This design was run with a modified .lib file in place of the original IHP SG13G2 PDK's. Gate delays, capacitances and power were changed (see the excerpt below), so these are not the results of the original IHP SG13G2. The PDK's .lef, .gds and wire RC files are unchanged.

## src/rtl/wb_round_robin_arbiter.sv

```systemverilog
// Round-robin share of one pipelined Wishbone target; the grant is held for a whole cyc.
// Latency: grant one cycle after cyc is sampled, owner<->target path combinational.
// Backpressure: owner sees t_stall_i, non-owners stalled. Optional WB_ARB_TIMEOUT_EN aborts on silence.
module wb_round_robin_arbiter #(
  parameter int NUM_CONTROLLERS = 2,
  parameter int ADDR_WIDTH      = 32,
  parameter int DATA_WIDTH      = 32,
  parameter int TIMEOUT_CYCLES  = 1024
) (
  input  logic                                  clk_i,
  input  logic                                  rst_ni,
  input  logic [NUM_CONTROLLERS-1:0]            c_cyc_i,
  input  logic [NUM_CONTROLLERS-1:0]            c_stb_i,
  input  logic [NUM_CONTROLLERS-1:0]            c_we_i,
  input  logic [NUM_CONTROLLERS*ADDR_WIDTH-1:0] c_adr_i,
  input  logic [NUM_CONTROLLERS*DATA_WIDTH-1:0] c_dat_i,
  output logic [DATA_WIDTH-1:0]                 c_dat_o,
  output logic [NUM_CONTROLLERS-1:0]            c_ack_o,
  output logic [NUM_CONTROLLERS-1:0]            c_err_o,
  output logic [NUM_CONTROLLERS-1:0]            c_rty_o,
  output logic [NUM_CONTROLLERS-1:0]            c_stall_o,
  output logic                                  t_cyc_o,
  output logic                                  t_stb_o,
  output logic                                  t_we_o,
  output logic [ADDR_WIDTH-1:0]                 t_adr_o,
  output logic [DATA_WIDTH-1:0]                 t_dat_o,
  input  logic [DATA_WIDTH-1:0]                 t_dat_i,
  input  logic                                  t_ack_i,
  input  logic                                  t_err_i,
  input  logic                                  t_rty_i,
  input  logic                                  t_stall_i,
  output logic [NUM_CONTROLLERS-1:0]            grant_o
);

  localparam int PW = $clog2(NUM_CONTROLLERS);

  if (NUM_CONTROLLERS < 2 || NUM_CONTROLLERS > 8 || TIMEOUT_CYCLES < 1) begin : g_bad_param
    $error("wb_round_robin_arbiter: unsupported parameter value");
  end

`ifdef WB_ARB_TIMEOUT_EN
  typedef enum logic [1:0] {IDLE, OWNED, ABORT} state_e;
  localparam int TW = $clog2(TIMEOUT_CYCLES + 1);
  localparam logic [TW-1:0] TMO_MAX = TW'(TIMEOUT_CYCLES);
  logic [TW-1:0] tmo_q;
  logic          tmo_hit;
`else
  typedef enum logic [1:0] {IDLE, OWNED} state_e;
`endif

  state_e                     state_q;
  logic [NUM_CONTROLLERS-1:0] grant_q;
  logic [PW-1:0]              own_q;
  logic [PW-1:0]              ptr_q;
  logic [PW-1:0]              ptr_next;
  logic [PW-1:0]              cand;
  logic [PW-1:0]              pick_idx;
  logic                       pick_vld;
  logic                       owned;
  logic                       own_cyc;

  logic [ADDR_WIDTH-1:0] adr_a [NUM_CONTROLLERS];
  logic [DATA_WIDTH-1:0] dat_a [NUM_CONTROLLERS];

  for (genvar i = 0; i < NUM_CONTROLLERS; i++) begin : g_unpack
    assign adr_a[i] = c_adr_i[i*ADDR_WIDTH +: ADDR_WIDTH];
    assign dat_a[i] = c_dat_i[i*DATA_WIDTH +: DATA_WIDTH];
  end

  assign owned    = (state_q == OWNED);
  assign own_cyc  = c_cyc_i[own_q];
  assign ptr_next = (own_q == PW'(NUM_CONTROLLERS - 1)) ? '0 : own_q + PW'(1);
  assign grant_o  = grant_q;
  assign c_dat_o  = t_dat_i;

  // First requester at or after the pointer, wrapping; no fixed index priority.
  always_comb begin
    pick_vld = 1'b0;
    pick_idx = '0;
    cand     = '0;
    for (int i = 0; i < NUM_CONTROLLERS; i++) begin
      if (int'(ptr_q) + i >= NUM_CONTROLLERS) cand = PW'(int'(ptr_q) + i - NUM_CONTROLLERS);
      else                                    cand = PW'(int'(ptr_q) + i);
      if (!pick_vld && c_cyc_i[cand]) begin
        pick_vld = 1'b1;
        pick_idx = cand;
      end
    end
  end

`ifdef WB_ARB_TIMEOUT_EN
  assign tmo_hit = owned && (tmo_q == TMO_MAX);
`endif

  always_comb begin
    t_cyc_o   = owned & own_cyc;
    t_stb_o   = owned & c_stb_i[own_q];
    t_we_o    = owned & c_we_i[own_q];
    t_adr_o   = owned ? adr_a[own_q] : '0;
    t_dat_o   = owned ? dat_a[own_q] : '0;
    c_stall_o = '1;
    c_ack_o   = '0;
    c_err_o   = '0;
    c_rty_o   = '0;
    if (owned) begin
      c_stall_o[own_q] = t_stall_i;
      c_ack_o[own_q]   = t_ack_i & own_cyc;
      c_err_o[own_q]   = t_err_i & own_cyc;
      c_rty_o[own_q]   = t_rty_i & own_cyc;
`ifdef WB_ARB_TIMEOUT_EN
      if (tmo_hit) c_err_o[own_q] = own_cyc;
`endif
    end
  end

  always_ff @(posedge clk_i or negedge rst_ni) begin
    if (!rst_ni) begin
      state_q <= IDLE;
      grant_q <= '0;
      own_q   <= '0;
      ptr_q   <= '0;
`ifdef WB_ARB_TIMEOUT_EN
      tmo_q   <= '0;
`endif
    end else begin
      case (state_q)
        IDLE: begin
          if (pick_vld) begin
            state_q <= OWNED;
            own_q   <= pick_idx;
            grant_q <= NUM_CONTROLLERS'(1) << pick_idx;
`ifdef WB_ARB_TIMEOUT_EN
            tmo_q   <= '0;
`endif
          end
        end
        OWNED: begin
          if (!own_cyc) begin
            state_q <= IDLE;
            grant_q <= '0;
            ptr_q   <= ptr_next;
          end
`ifdef WB_ARB_TIMEOUT_EN
          else if (tmo_hit)                       state_q <= ABORT;
          else if (t_ack_i || t_err_i || t_rty_i) tmo_q   <= '0;
          else                                    tmo_q   <= tmo_q + TW'(1);
`endif
        end
`ifdef WB_ARB_TIMEOUT_EN
        ABORT: begin
          if (!own_cyc) begin
            state_q <= IDLE;
            grant_q <= '0;
            ptr_q   <= ptr_next;
          end
        end
`endif
        default: begin
          state_q <= IDLE;
          grant_q <= '0;
        end
      endcase
    end
  end

endmodule

```

## config.mk

```make
export PLATFORM = ihp-sg13g2
export DESIGN_NAME = wb_round_robin_arbiter
export DESIGN_NICKNAME = d
export VERILOG_FILES = /design/src/rtl/wb_round_robin_arbiter.sv
export SDC_FILE = /design/constraint.sdc
export NUM_CORES = 1
export LEC_CHECK = 0
export BUFFER_PORTS_ARGS = -buffer_cell sg13g2_buf_2
export CAP_MARGIN = 10
export CORE_MARGIN = 20
export CORE_UTILIZATION = 32
export CTS_CLUSTER_SIZE = 4
export DETAILED_ROUTE_END_ITERATION = 7
export GPL_ROUTABILITY_DRIVEN = 0
export GPL_TIMING_DRIVEN = 0
export HOLD_SLACK_MARGIN = 0.02
export LIB_FILES = /design/modified/sg13g2_stdcell_typ_1p20V_25C.lib
export PLACE_DENSITY = 0.84
export SLEW_MARGIN = 20
export SYNTH_ARGS = -nofsm -noshare
export SYNTH_HDL_FRONTEND = slang
export SYNTH_SLANG_ARGS = --single-unit
```

## constraint.sdc

```tcl
create_clock -name clk_i -period 1 [get_ports clk_i]
set_input_delay 0.1 -clock clk_i [delete_from_list [all_inputs] [get_ports clk_i]]
set_output_delay 0.1 -clock clk_i [all_outputs]
set_load 0.01 [all_outputs]
```

## ihp-sg13g2_excerpts/config.mk

```make
# Excerpt of ihp-sg13g2/config.mk
# A value set with ?= is a default, which the design's own settings replace.
export DONT_USE_CELLS += \
sg13g2_lgcp_1 \
sg13g2_sighold \
sg13g2_slgcp_1 \
sg13g2_dfrbp_2
export CORE_MARGIN ?= 17.5
export PLACE_DENSITY ?= 0.65
export MIN_ROUTING_LAYER    ?= Metal2
export MAX_ROUTING_LAYER    ?= Metal5
```

## ihp-sg13g2_excerpts/tech.lef

```lef
# Excerpt of ihp-sg13g2/lef/sg13g2_tech.lef
LAYER Metal1
  TYPE ROUTING ;
  DIRECTION HORIZONTAL ;
  PITCH 0.42 ;
  WIDTH 0.16 ;
END Metal1
LAYER Metal2
  TYPE ROUTING ;
  DIRECTION VERTICAL ;
  PITCH 0.48 ;
  WIDTH 0.20 ;
END Metal2
LAYER Metal3
  TYPE ROUTING ;
  DIRECTION HORIZONTAL ;
  PITCH 0.42 ;
  WIDTH 0.20 ;
END Metal3
LAYER Metal4
  TYPE ROUTING ;
  DIRECTION VERTICAL ;
  PITCH 0.48 ;
  WIDTH 0.20 ;
END Metal4
LAYER Metal5
  TYPE ROUTING ;
  DIRECTION HORIZONTAL ;
  PITCH 0.42 ;
  WIDTH 0.20 ;
END Metal5
# Excerpt of ihp-sg13g2/lef/sg13g2_stdcell.lef
SITE CoreSite
  CLASS CORE ;
  SIZE 0.48 BY 3.78 ;
END CoreSite
```

## ihp-sg13g2_excerpts/setRC.tcl

```tcl
# Excerpt of ihp-sg13g2/setRC.tcl
# kohm/um and pF/um, for estimates until the routed wires are extracted.
set_layer_rc -layer Metal2 -resistance 2.53519E-03 -capacitance 1.69121E-04
set_layer_rc -layer Metal3 -resistance 1.54329E-03 -capacitance 1.82832E-04
set_layer_rc -layer Metal4 -resistance 6.31424E-04 -capacitance 1.66454E-04
set_layer_rc -layer Metal5 -resistance 6.84051E-04 -capacitance 8.57431E-05
set_wire_rc -signal -resistance 2.07259E-03 -capacitance 1.73072E-04
set_wire_rc -clock -resistance 2.48603E-03 -capacitance 1.44812E-04
```

## ihp-sg13g2_excerpts/modified/cells.lib

```liberty
/* modified .lib (not the original values) */
/* An excerpt, not the whole library; the values are the modified ones that the flow read. Cells:
   for some kinds of gate, the type with the most instances after synthesis of run 1. Some cells of
   the worst setup path after layout of run 1 are included. Delay tables are given for some arcs of
   that path, cut to the rows and columns near its slews and loads. Further tables are examples,
   with their first few index points only. Everything else is left out. */
/* /design/modified/sg13g2_stdcell_typ_1p20V_25C.lib (modified) */
library (sg13g2_stdcell_typ_1p20V_25C) {
  delay_model : table_lookup;
  capacitive_load_unit (1,pf);
  leakage_power_unit : "1pW";
  time_unit : "1ns";
  voltage_unit : "1V";
  nom_voltage : 1.2;
  power_lut_template (POWER_7x7ds1) {
    variable_1 : input_transition_time;
    variable_2 : total_output_net_capacitance;
  }
  lu_table_template (TIMING_DELAY_7x7ds1) {
    variable_1 : input_net_transition;
    variable_2 : total_output_net_capacitance;
  }
  cell (sg13g2_a21oi_1) {
    area : 9.072;
    cell_leakage_power : 64.1071;
    pin (Y) {
      direction : "output";
      function : "!((A1*A2)+B1)";
      max_capacitance : 0.3;
      internal_power () {
        related_pin : "B1";
        rise_power (POWER_7x7ds1) {
          index_1 ("0.0186, 0.0966");
          index_2 ("0.001, 0.0234");
          values ( \
            "0.0019843, 0.00238021", \
            "0.00193171, 0.00216001" \
          );
        }
      }
    }
    pin (A1) {
      direction : "input";
      capacitance : 0.00265225;
    }
    pin (A2) {
      direction : "input";
      capacitance : 0.00268355;
    }
    pin (B1) {
      direction : "input";
      capacitance : 0.0025329;
    }
  }
  cell (sg13g2_a21oi_2) {
    area : 14.5152;
    pin (Y) {
      direction : "output";
      function : "!((A1*A2)+B1)";
      max_capacitance : 0.6;
      timing () {
        related_pin : "A1";
        timing_sense : negative_unate;
        timing_type : combinational;
        cell_rise (TIMING_DELAY_7x7ds1) {
          index_1 ("0.0966, 0.174, 0.3294");
          index_2 ("0.001, 0.0468");
          values ( \
            "0.0821034, 0.257289", \
            "0.0978923, 0.290386", \
            "0.11613, 0.348559" \
          );
        }
      }
    }
    pin (A1) {
      direction : "input";
      capacitance : 0.00511548;
    }
    pin (A2) {
      direction : "input";
      capacitance : 0.00535065;
    }
    pin (B1) {
      direction : "input";
      capacitance : 0.0049633;
    }
  }
  cell (sg13g2_and2_1) {
    area : 9.072;
    cell_leakage_power : 99.0792;
    pin (X) {
      direction : "output";
      function : "(A*B)";
      max_capacitance : 0.3;
      timing () {
        related_pin : "A";
        timing_sense : positive_unate;
        timing_type : combinational;
        cell_rise (TIMING_DELAY_7x7ds1) {
          index_1 ("0.0186, 0.0966, 0.174");
          index_2 ("0.001, 0.0234, 0.039");
          values ( \
            "0.0583418, 0.118872, 0.157331", \
            "0.0866687, 0.148056, 0.186447", \
            "0.105258, 0.167372, 0.205962" \
          );
        }
      }
    }
    pin (A) {
      direction : "input";
      capacitance : 0.0019832;
    }
    pin (B) {
      direction : "input";
      capacitance : 0.00197817;
    }
  }
  cell (sg13g2_buf_1) {
    area : 7.2576;
    cell_leakage_power : 57.3648;
    pin (X) {
      direction : "output";
      function : "A";
      max_capacitance : 0.3;
      internal_power () {
        related_pin : "A";
        rise_power (POWER_7x7ds1) {
          index_1 ("0.0186, 0.0966, 0.174");
          index_2 ("0.001, 0.0234");
          values ( \
            "0.00457154, 0.00489954", \
            "0.00435444, 0.00462329", \
            "0.00438483, 0.00458206" \
          );
        }
      }
    }
    pin (A) {
      direction : "input";
      capacitance : 0.00219549;
    }
  }
  cell (sg13g2_buf_8) {
    area : 23.5872;
    pin (X) {
      direction : "output";
      function : "A";
      max_capacitance : 2.4;
      timing () {
        related_pin : "A";
        timing_sense : positive_unate;
        timing_type : combinational;
        cell_fall (TIMING_DELAY_7x7ds1) {
          index_1 ("0.0186, 0.0966, 0.174");
          index_2 ("0.001, 0.1872, 0.312");
          values ( \
            "0.0882571, 0.180018, 0.230023", \
            "0.140277, 0.233731, 0.283821", \
            "0.174912, 0.271396, 0.321506" \
          );
        }
      }
    }
    pin (A) {
      direction : "input";
      capacitance : 0.00830881;
    }
  }
  cell (sg13g2_dfrbpq_1) {
    area : 48.9888;
    cell_leakage_power : 306.31;
    pin (Q) {
      direction : "output";
      function : "IQ";
      max_capacitance : 0.3;
    }
    pin (CLK) {
      direction : "input";
      capacitance : 0.00238192;
    }
    pin (D) {
      direction : "input";
      capacitance : 0.00122087;
    }
    pin (RESET_B) {
      direction : "input";
      capacitance : 0.00437453;
    }
    ff (IQ,IQN) {
      clear : "RESET_B'";
      clocked_on : "CLK";
      next_state : "D";
    }
  }
  cell (sg13g2_dfrbpq_2) {
    area : 50.8032;
    pin (Q) {
      direction : "output";
      function : "IQ";
      max_capacitance : 0.6;
      timing () {
        related_pin : "CLK";
        timing_sense : non_unate;
        timing_type : rising_edge;
        cell_fall (TIMING_DELAY_7x7ds1) {
          index_1 ("0.0186, 0.0966, 0.174");
          index_2 ("0.001, 0.0468");
          values ( \
            "0.173468, 0.238336", \
            "0.212548, 0.277341", \
            "0.238876, 0.303663" \
          );
        }
      }
    }
    pin (CLK) {
      direction : "input";
      capacitance : 0.00238999;
    }
    pin (D) {
      direction : "input";
      capacitance : 0.00122402;
    }
    pin (RESET_B) {
      direction : "input";
      capacitance : 0.00441242;
    }
    ff (IQ,IQN) {
      clear : "RESET_B'";
      clocked_on : "CLK";
      next_state : "D";
    }
  }
  cell (sg13g2_inv_1) {
    area : 5.4432;
    cell_leakage_power : 42.8422;
    pin (Y) {
      direction : "output";
      function : "!(A)";
      max_capacitance : 0.3;
      timing () {
        related_pin : "A";
        timing_sense : negative_unate;
        timing_type : combinational;
        cell_rise (TIMING_DELAY_7x7ds1) {
          index_1 ("0.0186, 0.0966, 0.174");
          index_2 ("0.001, 0.0234");
          values ( \
            "0.0277623, 0.114611", \
            "0.0537751, 0.171962", \
            "0.0667701, 0.217391" \
          );
        }
      }
    }
    pin (A) {
      direction : "input";
      capacitance : 0.00232263;
    }
  }
  cell (sg13g2_mux2_2) {
    area : 19.9584;
    cell_leakage_power : 231.969;
    pin (X) {
      direction : "output";
      function : "(!S*A0)+(S*A1)";
      max_capacitance : 0.6;
      timing () {
        related_pin : "A0";
        timing_sense : positive_unate;
        timing_type : combinational;
        cell_rise (TIMING_DELAY_7x7ds1) {
          index_1 ("0.0186, 0.0966");
          index_2 ("0.001, 0.0468");
          values ( \
            "0.121515, 0.226479", \
            "0.17238, 0.277947" \
          );
        }
      }
    }
    pin (A0) {
      direction : "input";
      capacitance : 0.00210678;
    }
    pin (A1) {
      direction : "input";
      capacitance : 0.00218521;
    }
    pin (S) {
      direction : "input";
      capacitance : 0.00383206;
    }
  }
  cell (sg13g2_nand2b_1) {
    area : 9.072;
    cell_leakage_power : 61.7366;
    pin (Y) {
      direction : "output";
      function : "!(!A_N*B)";
      max_capacitance : 0.3;
      timing () {
        related_pin : "A_N";
        timing_sense : positive_unate;
        timing_type : combinational;
        cell_fall (TIMING_DELAY_7x7ds1) {
          index_1 ("0.0186, 0.0966");
          index_2 ("0.001, 0.0234");
          values ( \
            "0.094602, 0.239616", \
            "0.143236, 0.289145" \
          );
        }
      }
      internal_power () {
        related_pin : "B";
        rise_power (POWER_7x7ds1) {
          index_1 ("0.0186, 0.0966");
          index_2 ("0.001, 0.0234, 0.039");
          values ( \
            "0.00175189, 0.00188318, 0.00186072", \
            "0.00162783, 0.00177008, 0.0017908" \
          );
        }
      }
    }
    pin (A_N) {
      direction : "input";
      capacitance : 0.00172648;
    }
    pin (B) {
      direction : "input";
      capacitance : 0.00232953;
    }
  }
  cell (sg13g2_nor2_1) {
    area : 7.2576;
    cell_leakage_power : 34.8279;
    pin (Y) {
      direction : "output";
      function : "!(A+B)";
      max_capacitance : 0.3;
      timing () {
        related_pin : "A";
        timing_sense : negative_unate;
        timing_type : combinational;
        cell_rise (TIMING_DELAY_7x7ds1) {
          index_1 ("0.0186, 0.0966");
          index_2 ("0.001, 0.0234");
          values ( \
            "0.0343973, 0.141792", \
            "0.0538007, 0.167313" \
          );
        }
      }
    }
    pin (A) {
      direction : "input";
      capacitance : 0.00264539;
    }
    pin (B) {
      direction : "input";
      capacitance : 0.00253958;
    }
  }
  cell (sg13g2_o21ai_1) {
    area : 9.072;
    cell_leakage_power : 60.7872;
    pin (Y) {
      direction : "output";
      function : "!((A1+A2)*B1)";
      max_capacitance : 0.3;
      timing () {
        related_pin : "A1";
        timing_sense : negative_unate;
        timing_type : combinational;
        cell_rise (TIMING_DELAY_7x7ds1) {
          index_1 ("0.0186, 0.0966, 0.174");
          index_2 ("0.001, 0.0234, 0.039");
          values ( \
            "0.0528048, 0.176665, 0.261477", \
            "0.0753252, 0.202265, 0.287301", \
            "0.0899684, 0.224174, 0.309521" \
          );
        }
      }
    }
    pin (A1) {
      direction : "input";
      capacitance : 0.00286582;
    }
    pin (A2) {
      direction : "input";
      capacitance : 0.00283951;
    }
    pin (B1) {
      direction : "input";
      capacitance : 0.00272819;
    }
  }
}
```

# results with the modified .lib
; ---- Cells and area after synthesis of run 1, for the excerpt's cell types
[synth_cell_usage]
columns = lib_cell, count, total_area_um2
row1 = a21oi_1, 69, 626.0
row2 = nand2b_1, 68, 616.9
row3 = buf_1, 36, 261.3
row4 = and2_1, 7, 63.5
row5 = dfrbpq_1, 5, 244.9
row6 = o21ai_1, 4, 36.3
row7 = nor2_1, 4, 29.0
row8 = inv_1, 4, 21.8
row9 = buf_8, 1, 23.6
row10 = mux2_2, 1, 20.0
row11 = other types (10), 92, 762.0
row12 = all cells, 291, 2705.2

; ---- Worst setup path after layout of run 1, arc by arc
; Loads are pin plus wire capacitance. Wire resistance can move a delay away from a plain table lookup.
[layout_launch]
path_kind = register -> output
launch_clk_at_ns = 0.2257
[layout_path_arcs]
columns = lib_cell, arc, edge_in_out, input_wire_delay_ns, in_slew_ns, fanout, output_load_pF, arc_delay_ns
row1 = dfrbpq_2, CLK->Q, rise->fall, 0.0000, 0.0429, 3, 0.0206, 0.2134
row2 = buf_8, A->X, fall->fall, 0.0001, 0.0459, 3, 0.0266, 0.1191
row3 = buf_16, A->X, fall->fall, 0.0003, 0.0362, 8, 0.0998, 0.1241
row4 = buf_8, A->X, fall->fall, 0.0018, 0.0474, 3, 0.0198, 0.1167
row5 = buf_8, A->X, fall->fall, 0.0002, 0.0332, 8, 0.0244, 0.1095
row6 = nand2b_1, A_N->Y, fall->fall, 0.0003, 0.0346, 1, 0.0090, 0.1564
row7 = a21oi_2, A1->Y, fall->rise, 0.0001, 0.0970, 1, 0.0071, 0.1056
row8 = buf_2, A->X, rise->rise, 0.0001, 0.0988, 1, 0.0150, 0.1622
[layout_path_end]
t_arrival_ns = 1.3358
required_ns = 0.9000
slack_ns = -0.4358

# results with the modified .lib
==> flow_metrics.tcl, run 1 <==
set metrics [dict create \
    drc_errors 0 \
    setup_viol 76 \
    crit_path_end_kind "primary output" \
    initial_utilization_pct 33.94 \
    clkSlewWorstSetupHoldPaths_ns 0.04 \
    yosysMostFrequentCell "a21oi_1" \
    ys.flop_type "dfrbpq_1" \
    grt_pass1_wl_um 21430 \
    syn-cell-area_um2 2705 \
    cp-start-kind "register" \
    synthTopCellsByArea "a21oi_1, nand2b_1, nand2_1" \
    failed_checks "setup timing" \
    setup_ws_ns -0.4359 \
    setup_tns_ns -25.66 \
    rrSetupSlack_ns -0.04 \
    grt_overflow_total 0 \
    final_cells 572 \
    grt_use_total_pct 11.43 \
    clock-root-buffer "buf_4" \
    hold_buffers 0 \
    grt_max_degree 9 \
    wirelength_um 16030 \
    rsz0062_at_grt "yes" \
    dr.first_iter.drc_count 210 \
    coreArea_um2 7971 \
    slew_viol_final 0 \
    ys_seq_area_share_pct 9.054 \
    rows 23 \
    ys_ff_latch 5 \
    clk_path_buf_depth 2 \
    syn_to_final_growth_pct 128.1 \
    avgSynthCellArea_um2 9.296 \
    fp.dieH_um 131.9 \
    antenna_found_initial 0 \
    synth_top_cell_by_area "a21oi_1" \
    finish.net_count 745 \
    die-area_um2 17410 \
    grt_pass1_vias 2734 \
    tritoncts "built" \
    syn_nets 463 \
    hold_viol 0 \
    timing.fmax_mhz 696.5 \
    wl_per_cell_um 28.03 \
    required_ns 0.90 \
    vias_per_cell 4.832 \
    drv_fanout 0 \
    drv_cap 0 \
    status "complete, but fails checks" \
    worstPathArrival_ns 1.34 \
    place_inst 562 \
    die_w_um 131.9 \
    slew_headroom_pct 89.74 \
    drive_above_1_share_pct 59.44 \
    worst-path-max-fanout 8 \
    io_pins 281 \
    hpwl_um 13680 \
    cts_max_level 1 \
    fin_worst_skew_ns 0.0001846 \
    period_needed_ns 1.436 \
    tightestPinTransition_ns 0.2573 \
    ant_nets 0 \
    clock_latency_ns 0.23 \
    vias 2764 \
    synthCells 291 \
    cts_buffers 3 \
    cellPowerDensity_nw_per_um2 688.8 \
    fin_crit_sh_pct 143.6 \
    hold_class "input port to register" \
    dr.pass1.iters 4 \
    taps 0 \
    portBuffers 248 \
    netlist_top_cells_count "a21oi_1, nand2b_1, nand2_1" \
    crit_type "register to primary output" \
    ir_worst_vdd_v 0.006415 \
    leakage_nw 89.52 \
    synthDistinctLibCells 20 \
    num_antenna_cells 0 \
    cts.sink_count 5 \
    yosysWarnings 1 \
    synth_top_area_share_pct 23.14 \
]
[sequential cells by signal, summed over array words and instances, names as in the netlist]
register and flops:
grant_o 2, own_q 1, ptr_q 1, state_q 1
[final timing paths]
| kind | cells past startpoint | end | from |
|---|---|---|---|
| min in group asynchronous | 1 | own_q$_DFFE_PN0P_ | rst_ni |
| hold / removal | 3 | ptr_q$_DFFE_PN0P_ | c_cyc_i[1] |
| setup reg to reg | 4 | grant_o[0]$_DFFE_PN0P_ | own_q$_DFFE_PN0P_ |
| max in group asynchronous | 1 | state_q[0]$_DFFE_PN0P_ | rst_ni |
| hold reg to reg | 2 | grant_o[1]$_DFFE_PN0P_ | grant_o[1]$_DFFE_PN0P_ |
| setup / recovery | 7 | t_dat_o[6] | own_q$_DFFE_PN0P_ |
[what timing repair did]
item	4_1_cts	5_1_grt
pin swaps	49	16
hold endpoints to repair	0	0
endpoints found under the setup margin	77	78
resized for setup	84	40
setup buffers	5	2
[power by group]
group	internal (mW)	switching, mW
sequential	0.262	0.0367
combinational	2.11	1.68
clock	0.102	0.0538
[logic make-up (layout without fill, tap and decap cells)]
kind of cell           after synthesis  in the layout  share of synthesized area, %
AND/OR/NAND/NOR                    149            149                         45.54
AO/OA/AOI/OAI                       75             75                         25.35
buffers and inverters               60            341                         18.65
flip-flops                           5              5                         9.054
multiplexers                         2              2                         1.408
[through the flow]
step                      power, mW  area, µm²  hold slack [ns]  setup slack (ns)  util, %
after floorplan               1.694       2705           0.2009            0.1156        -
after global placement        2.682       4955           0.2929          -0.07876    62.17
after detailed placement      2.880       5122           0.3032           -0.6042    64.26
after CTS                     4.003       5910           0.1233           -0.4020    74.14
after global routing          4.505       6171           0.1411           -0.5022    77.42
final                         4.250       6171           0.1313           -0.4359    77.42
[placed cells by master, fill, tap and decap left out, types with 2 or more instances in the layout]
| cell | n |
|---|---|
| buf_2 | 250 |
| nand2b_1 | 68 |
| nand2_1 | 53 |
| buf_1 | 43 |
| a21oi_1 | 42 |
| buf_8 | 27 |
| a21oi_2 | 27 |
| nand2_2 | 13 |
| buf_16 | 9 |
| buf_4 | 7 |
| and2_1 | 6 |
| o21ai_1 | 4 |
| dfrbpq_1 | 4 |
| inv_1 | 3 |
| nor2_1 | 3 |
| inv_4 | 2 |
[cell type report]
cell class	count	area, µm²
sequential	5	246.8
inverter	5	38.10
timing repair buffer	277	2952
fill	385	1800
multi-input combinational	226	2159
clock buffer	4	52.62
buffer	55	722.1
[routing by layer]
metal / track usage (%) / vias up / wire, µm
Metal1: - / 1470 / -
Metal4: 0.5130 / 0 / 737
Metal2: 28.62 / 1212 / 8176
Metal5: 0 / - / 0
Metal3: 17.97 / 82 / 7118
[worst max-delay path: stages (launching register included)]
cell	delay [ns]
dfrbpq_2	0.21
buf_8	0.12
buf_16	0.12
buf_8	0.12
buf_8	0.11
nand2b_1	0.16
a21oi_2	0.11
buf_2	0.16
Note: power is estimated with default switching activity, not from simulation.
==> run 2, diff against run 1 <==
--- a/config.mk
+++ b/config.mk
@@ -16,6 +16,7 @@
 export HOLD_SLACK_MARGIN = 0.02
 export LIB_FILES = /design/modified/sg13g2_stdcell_typ_1p20V_25C.lib
 export PLACE_DENSITY = 0.84
+export SETUP_SLACK_MARGIN = 0.3
 export SLEW_MARGIN = 20
 export SYNTH_ARGS = -nofsm -noshare
 export SYNTH_HDL_FRONTEND = slang
# results with the modified .lib
==> flow_metrics.tcl, run 2 (synthesis results as in run 1) <==
set metrics [dict create \
    drv_cap 0 \
    routed.top_layer "Metal4" \
    layout_common_cells "buf_2, nand2b_1, a21oi_2" \
    r2r_cells 4 \
    cts_buffers 3 \
    power_mw 4.763 \
    taps 0 \
    reg2reg_to "grant_o[0]$_DFFE_PN0P_" \
    syn_to_final_growth_pct 147.4 \
    hold_viol 0 \
    wl_per_cell_um 28.92 \
    hpwl_um 13850 \
    rsz0062_at_grt "yes" \
    coreArea_um2 7971 \
    drv_fanout 0 \
    dp_slack_ns -0.8143 \
    failed_checks "setup timing" \
    drive_above_1_share_pct 72.73 \
    crit_type "register to primary output" \
    worst-path-max-fanout 8 \
    reg2reg_from "own_q$_DFFE_PN0P_" \
    place_inst 562 \
    num_antenna_cells 0 \
    final_common_cell "buf_2" \
    clock_latency_ns 0.23 \
    whs_ns 0.1266 \
    required_ns 0.90 \
    worstPathArrival_ns 1.34 \
    portBuffers 248 \
    cellPowerDensity_nw_per_um2 711.5 \
    setup_viol 76 \
    grt_max_degree 9 \
    wirelength_um 16550 \
    slowest_delay_ns 0.22 \
    vias_per_cell 4.997 \
    rrSetupSlack_ns -0.03 \
    die-area_um2 17410 \
    crit_chain "buf_8 > buf_16 > buf_8 > buf_8 > nand2b_1 > a21oi_2 > buf_2" \
    cp-start-kind "register" \
    hold_buffers 0 \
    ant_nets 0 \
    fin_crit_sh_pct 143.6 \
    finish.net_count 745 \
    io_pins 281 \
    dr.first_iter.drc_count 112 \
    die_w_um 131.9 \
    setup_ws_ns -0.4356 \
    leakage_nw 84.45 \
    wl_metal4_um 465 \
    timing.fmax_mhz 696.6 \
    tightestPinTransition_ns 0.1727 \
    crit_path_top_delay_cell "dfrbpq_2" \
    setup_tns_ns -26.63 \
    cts_max_level 1 \
    grt_overflow_total 0 \
    grt_pass1_vias 2876 \
    final_cells 572 \
    clkSlewWorstSetupHoldPaths_ns 0.04 \
    antenna_found_initial 0 \
    hold_class "input port to asynchronous set/reset pin" \
    tritoncts "built" \
    metal2_length_um 8899 \
    clk_path_buf_depth 2 \
    cpMostUsedCell "buf_8" \
    vias 2858 \
    dr.pass1.iters 4 \
    fp.dieH_um 131.9 \
    largest_reg_flops 2 \
    slew_headroom_pct 93.11 \
    drc_errors 0 \
    grt_use_total_pct 12.05 \
    fin_worst_skew_ns 0.002661 \
    clock-root-buffer "buf_4" \
    slew_viol_final 0 \
    status "complete, but fails checks" \
    crit_path_end_kind "primary output" \
    wl_metal3_um 7179 \
    grt_pass1_wl_um 22600 \
    initial_utilization_pct 33.94 \
    cts.sink_count 5 \
    rows 23 \
    fillers 320 \
    period_needed_ns 1.436 \
    ir_worst_vdd_v 0.007896 \
]
run 2: cell count changes in the layout (fill, tap and decap cells not counted), moves of 5 or more:
cell,change
a21oi_1,-40
a21oi_2,+40
buf_1,-7
buf_16,+5
nand2_1,-32
nand2_2,+32
run 2: stage by stage:
stage          util, %  instance area (µm²)
6_report         83.97                 6693
5_1_grt          83.97                 6693
4_1_cts          82.56                 6581
3_5_place_dp     71.09                 5666
3_3_place_gp     69.00                 5499
2_1_floorplan        -                 3250
run 2: layout make-up:
| cell class | instances | area, µm² | share of cell area [%] |
|---|---|---|---|
| plain buffers | 55 | 792.9 | 11.85 |
| inverters | 5 | 32.66 | 0.4879 |
| clock buffers | 4 | 52.62 | 0.7861 |
| flip-flops and latches | 5 | 246.8 | 3.687 |
| repair buffers | 277 | 3081 | 46.03 |
| multi-input cells | 226 | 2488 | 37.16 |
run 2: report_power, final:
part           internal (mW)  switching (mW)
registers              0.263          0.0383
clock network          0.102          0.0549
logic                   2.39            1.92
run 2: critical path: cells and delay by family, from the launching register on:
kind	cells	cell delay [ns]
buffers and inverters	5	0.62
AND/OR/NAND/NOR	1	0.16
flip-flops	1	0.22
AO/OA/AOI/OAI	1	0.10
run 2: worst max-delay path by stage:
stage | from | endpoint | slack, ns | cells past startpoint
floorplan | own_q$_DFFE_PN0P_ | grant_o[0]$_DFFE_PN0P_ | 0.15 | 3
global placement | state_q[0]$_DFFE_PN0P_ | t_adr_o[24] | -0.09 | 5
detailed placement | own_q$_DFFE_PN0P_ | t_dat_o[8] | -0.81 | 7
CTS | own_q$_DFFE_PN0P_ | t_dat_o[23] | -0.40 | 7
global route | own_q$_DFFE_PN0P_ | t_adr_o[10] | -0.48 | 7
finish | own_q$_DFFE_PN0P_ | t_dat_o[17] | -0.44 | 7
run 2: routing by layer:
metal	GRT usage (%)	vias to the layer above
Metal1	-	1464
Metal4	0	0
Metal3	18.31	69
Metal2	31.56	1325
Metal5	0	-
run 2: repair_timing:
action,CTS,global route
setup endpoints to repair,80,80
setup buffers,6,0
cloned,0,0
hold endpoints to repair,0,0
resized for setup,120,13
pin swaps,26,13
==> run 3, diff against run 2 <==
--- a/config.mk
+++ b/config.mk
@@ -5,17 +5,17 @@
 export SDC_FILE = /design/constraint.sdc
 export NUM_CORES = 1
 export LEC_CHECK = 0
-export BUFFER_PORTS_ARGS = -buffer_cell sg13g2_buf_2
 export CAP_MARGIN = 10
 export CORE_MARGIN = 20
-export CORE_UTILIZATION = 32
+export CORE_UTILIZATION = 55
 export CTS_CLUSTER_SIZE = 4
 export DETAILED_ROUTE_END_ITERATION = 7
+export DONT_BUFFER_PORTS = 1
 export GPL_ROUTABILITY_DRIVEN = 0
 export GPL_TIMING_DRIVEN = 0
 export HOLD_SLACK_MARGIN = 0.02
 export LIB_FILES = /design/modified/sg13g2_stdcell_typ_1p20V_25C.lib
-export PLACE_DENSITY = 0.84
+export PLACE_DENSITY = 0.72
 export SETUP_SLACK_MARGIN = 0.3
 export SLEW_MARGIN = 20
 export SYNTH_ARGS = -nofsm -noshare
==> constraint.sdc (replaced) <==
create_clock -name clk_i -period 1.3 [get_ports clk_i]
set_input_delay 0.13 -clock clk_i [delete_from_list [all_inputs] [get_ports clk_i]]
set_output_delay 0.13 -clock clk_i [all_outputs]
set_load 0.01 [all_outputs]
# results with the modified .lib
==> flow_metrics.tcl, run 3 <==
set metrics [dict create \
    io_pins 281 \
    syn_nets 463 \
    initial_utilization_pct 60.49 \
    cts_buffers 3 \
    haltStage "5_1_grt" \
    avgSynthCellArea_um2 9.296 \
    ys.flop_type "dfrbpq_1" \
    portBuffers 0 \
    synthDistinctLibCells 20 \
    fp.dieH_um 110.1 \
    worst-ep-kind "top-level output" \
    postGrtWorstEndpoint "t_adr_o[3]" \
    error "[ERROR DPL-0033] detailed placement checks failed during check placement." \
    cts.sink_count 5 \
    status "aborted with a tool error" \
    rows 17 \
    die_w_um 110.1 \
    synthTopCellsByArea "a21oi_1, nand2b_1, nand2_1" \
    synth_top_area_share_pct 23.14 \
    grt_max_degree 9 \
    netlist_top_cells_count "a21oi_1, nand2b_1, nand2_1" \
    cts_max_level 1 \
    synth_top_cell_by_area "a21oi_1" \
    syn-cell-area_um2 2705 \
    ys_ff_latch 5 \
    yosysWarnings 1 \
    synthCells 291 \
    antenna_found_initial 0 \
    clk_path_buf_depth 2 \
    yosysMostFrequentCell "a21oi_1" \
    hpwl_um 11030 \
    clock-root-buffer "buf_4" \
    ys_seq_area_share_pct 9.054 \
]
==> run 3: kinds of logic after synthesis <==
| group | after synthesis | share of synthesized area (%) |
|---|---|---|
| flops | 5 | 9.054 |
| compound gates | 75 | 25.35 |
| simple gates | 149 | 45.54 |
| mux | 2 | 1.408 |
| buf+inv | 60 | 18.65 |
==> run 3: stage by stage <==
stage,worst slack [ns],utilization (%),hold WS (ns),instance area (µm²),std cells
2_1_floorplan,0.4156,-,0.2309,2705,291
3_3_place_gp,0.2578,60.49,0.2333,2705,291
3_5_place_dp,-0.2266,64.22,0.2333,2872,314
4_1_cts,-0.01313,93.18,0.02167,4168,325
==> run 3: what timing repair did <==
item | 4_1_cts
hold endpoints to repair | 5
setup buffers | 6
gates cloned | 0
pin swaps | 72
hold buffers | 1
resized for setup | 171
setup endpoints to repair | 77
==> run 4, diff against run 3 <==
--- a/config.mk
+++ b/config.mk
@@ -6,17 +6,14 @@
 export NUM_CORES = 1
 export LEC_CHECK = 0
 export CAP_MARGIN = 10
-export CORE_MARGIN = 20
-export CORE_UTILIZATION = 55
-export CTS_CLUSTER_SIZE = 4
+export CORE_AREA = 20 20 111 114
 export DETAILED_ROUTE_END_ITERATION = 7
+export DIE_AREA = 0 0 131 134
 export DONT_BUFFER_PORTS = 1
 export GPL_ROUTABILITY_DRIVEN = 0
 export GPL_TIMING_DRIVEN = 0
-export HOLD_SLACK_MARGIN = 0.02
 export LIB_FILES = /design/modified/sg13g2_stdcell_typ_1p20V_25C.lib
-export PLACE_DENSITY = 0.72
-export SETUP_SLACK_MARGIN = 0.3
+export PLACE_DENSITY_LB_ADDON = 0.15
 export SLEW_MARGIN = 20
 export SYNTH_ARGS = -nofsm -noshare
 export SYNTH_HDL_FRONTEND = slang
==> constraint.sdc (replaced) <==
create_clock -name clk_i -period 1.7 [get_ports clk_i]
set_input_delay 0.17 -clock clk_i [delete_from_list [all_inputs] [get_ports clk_i]]
set_output_delay 0.17 -clock clk_i [all_outputs]
set_load 0.01 [all_outputs]
# results with the modified .lib
==> flow_metrics.tcl, run 4 (synthesis results as in run 1) <==
set metrics [dict create \
    final_common_cell "nand2b_1" \
    wirelength_um 12560 \
    cts_max_level 1 \
    rrSetupSlack_ns 0.61 \
    grt_pass1_vias 1943 \
    reg2reg_from "own_q$_DFFE_PN0P_" \
    dr.first_iter.drc_count 81 \
    num_antenna_cells 0 \
    tritoncts "built" \
    clkSlewWorstSetupHoldPaths_ns 0.04 \
    dp_slack_ns 0.07938 \
    drv_cap 0 \
    grt_overflow_total 0 \
    cp-start-kind "register" \
    crit_path_end_kind "primary output" \
    clock-root-buffer "buf_4" \
    grt_pass1_wl_um 16840 \
    worstPathArrival_ns 1.42 \
    final_cell_area_um2 3041 \
    fin_crit_sh_pct 93.41 \
    setup_viol 0 \
    die-area_um2 17550 \
    power_mw 1.467 \
    coreArea_um2 8230 \
    antenna_found_initial 0 \
    grt_max_degree 9 \
    leakage_nw 146.9 \
    initial_utilization_pct 32.87 \
    layout_common_cells "nand2b_1, nand2_1, a21oi_1" \
    clk_path_buf_depth 2 \
    fin_worst_skew_ns 0.003805 \
    clock_latency_ns 0.23 \
    wl_per_cell_um 39.49 \
    setup_ws_ns 0.1120 \
    setup_tns_ns 0 \
    fp.dieH_um 134 \
    critPathLaunch "own_q$_DFFE_PN0P_" \
    fillers 591 \
    final_cells 318 \
    slew_headroom_pct 90.12 \
    ir_worst_vdd_v 0.004688 \
    io_pins 281 \
    cts_buffers 3 \
    required_ns 1.53 \
    syn_to_final_growth_pct 12.41 \
    vias_per_cell 5.953 \
    tightestPinTransition_ns 0.2476 \
    reg2reg_to "own_q$_DFFE_PN0P_" \
    hpwl_um 11400 \
    drv_fanout 0 \
    status "finished clean" \
    dr.pass1.iters 4 \
    hold_viol 0 \
    r2r_cells 6 \
    largest_reg_flops 2 \
    rows 24 \
    slew_viol_final 0 \
    vias 1893 \
    taps 0 \
    final_core_util_pct 36.95 \
    place_inst 314 \
    cts.sink_count 5 \
    finish.net_count 491 \
    timing.fmax_mhz 629.7 \
    hold_class "input port to asynchronous set/reset pin" \
    crit_path_end "t_adr_o[12]" \
    portBuffers 0 \
    drc_errors 0 \
    rsz0062_at_grt "no" \
    place_area_um2 2872 \
    hold_buffers 0 \
    grt_use_total_pct 8.967 \
    die_w_um 131 \
    whs_ns 0.03560 \
    postCtsSetupBuffers 0 \
    crit_type "register to primary output" \
    ant_nets 0 \
    cellPowerDensity_nw_per_um2 482.5 \
    period_needed_ns 1.588 \
    drive_above_1_share_pct 17.61 \
    worst-path-max-fanout 8 \
]
-- run 4: layer usage --
metal / routed length [µm] / share of wire (%) / GRT usage (%)
Metal2: 6529 / 52 / 22.47
Metal3: 5776 / 46 / 14.50
Metal4: 245 / 2.0 / 0
Metal5: 6 / 0.048 / 0
-- run 4: what timing repair did --
action / 4_1_cts / 5_1_grt
gates resized for setup: 10 / 22
setup endpoints to repair: 56 / 53
cloned: 0 / 0
-- run 4: worst max-delay path, cell delays in order, from the launching register on --
cell and delay (ns):
dfrbpq_1 0.23, buf_4 0.17, buf_4 0.17, buf_4 0.16, buf_2 0.15, nand2_1 0.10
a21oi_1 0.22
-- run 4: worst min-delay path by stage --
stage / cells after the start / slack, ns / startpoint / to
detailed placement: 0 / 0.27 / rst_ni / grant_o[0]$_DFFE_PN0P_
floorplan: 0 / 0.27 / rst_ni / grant_o[0]$_DFFE_PN0P_
finish: 0 / 0.04 / rst_ni / grant_o[0]$_DFFE_PN0P_
global placement: 0 / 0.27 / rst_ni / grant_o[0]$_DFFE_PN0P_
global route: 0 / 0.02 / rst_ni / grant_o[0]$_DFFE_PN0P_
CTS: 0 / 0.03 / rst_ni / grant_o[0]$_DFFE_PN0P_
-- run 4: power by group --
| group | internal (mW) | total, mW | switching [mW] |
|---|---|---|---|
| Clock | 0.0602 | 0.0914 | 0.0311 |
| Combinational | 0.484 | 1.20 | 0.715 |
| Sequential | 0.153 | 0.177 | 0.0243 |
| Total | 0.697 | 1.47 | 0.770 |
-- run 4: cell type report --
cell class / instances / area [µm²] / area share [%]
multi-input cells: 226 / 2038 / 67.00
repair buffers: 23 / 201.4 / 6.623
clock buffers: 4 / 52.62 / 1.730
plain buffers: 55 / 475.4 / 15.63
flip-flops and latches: 5 / 244.9 / 8.055
inverters: 5 / 29.03 / 0.9547
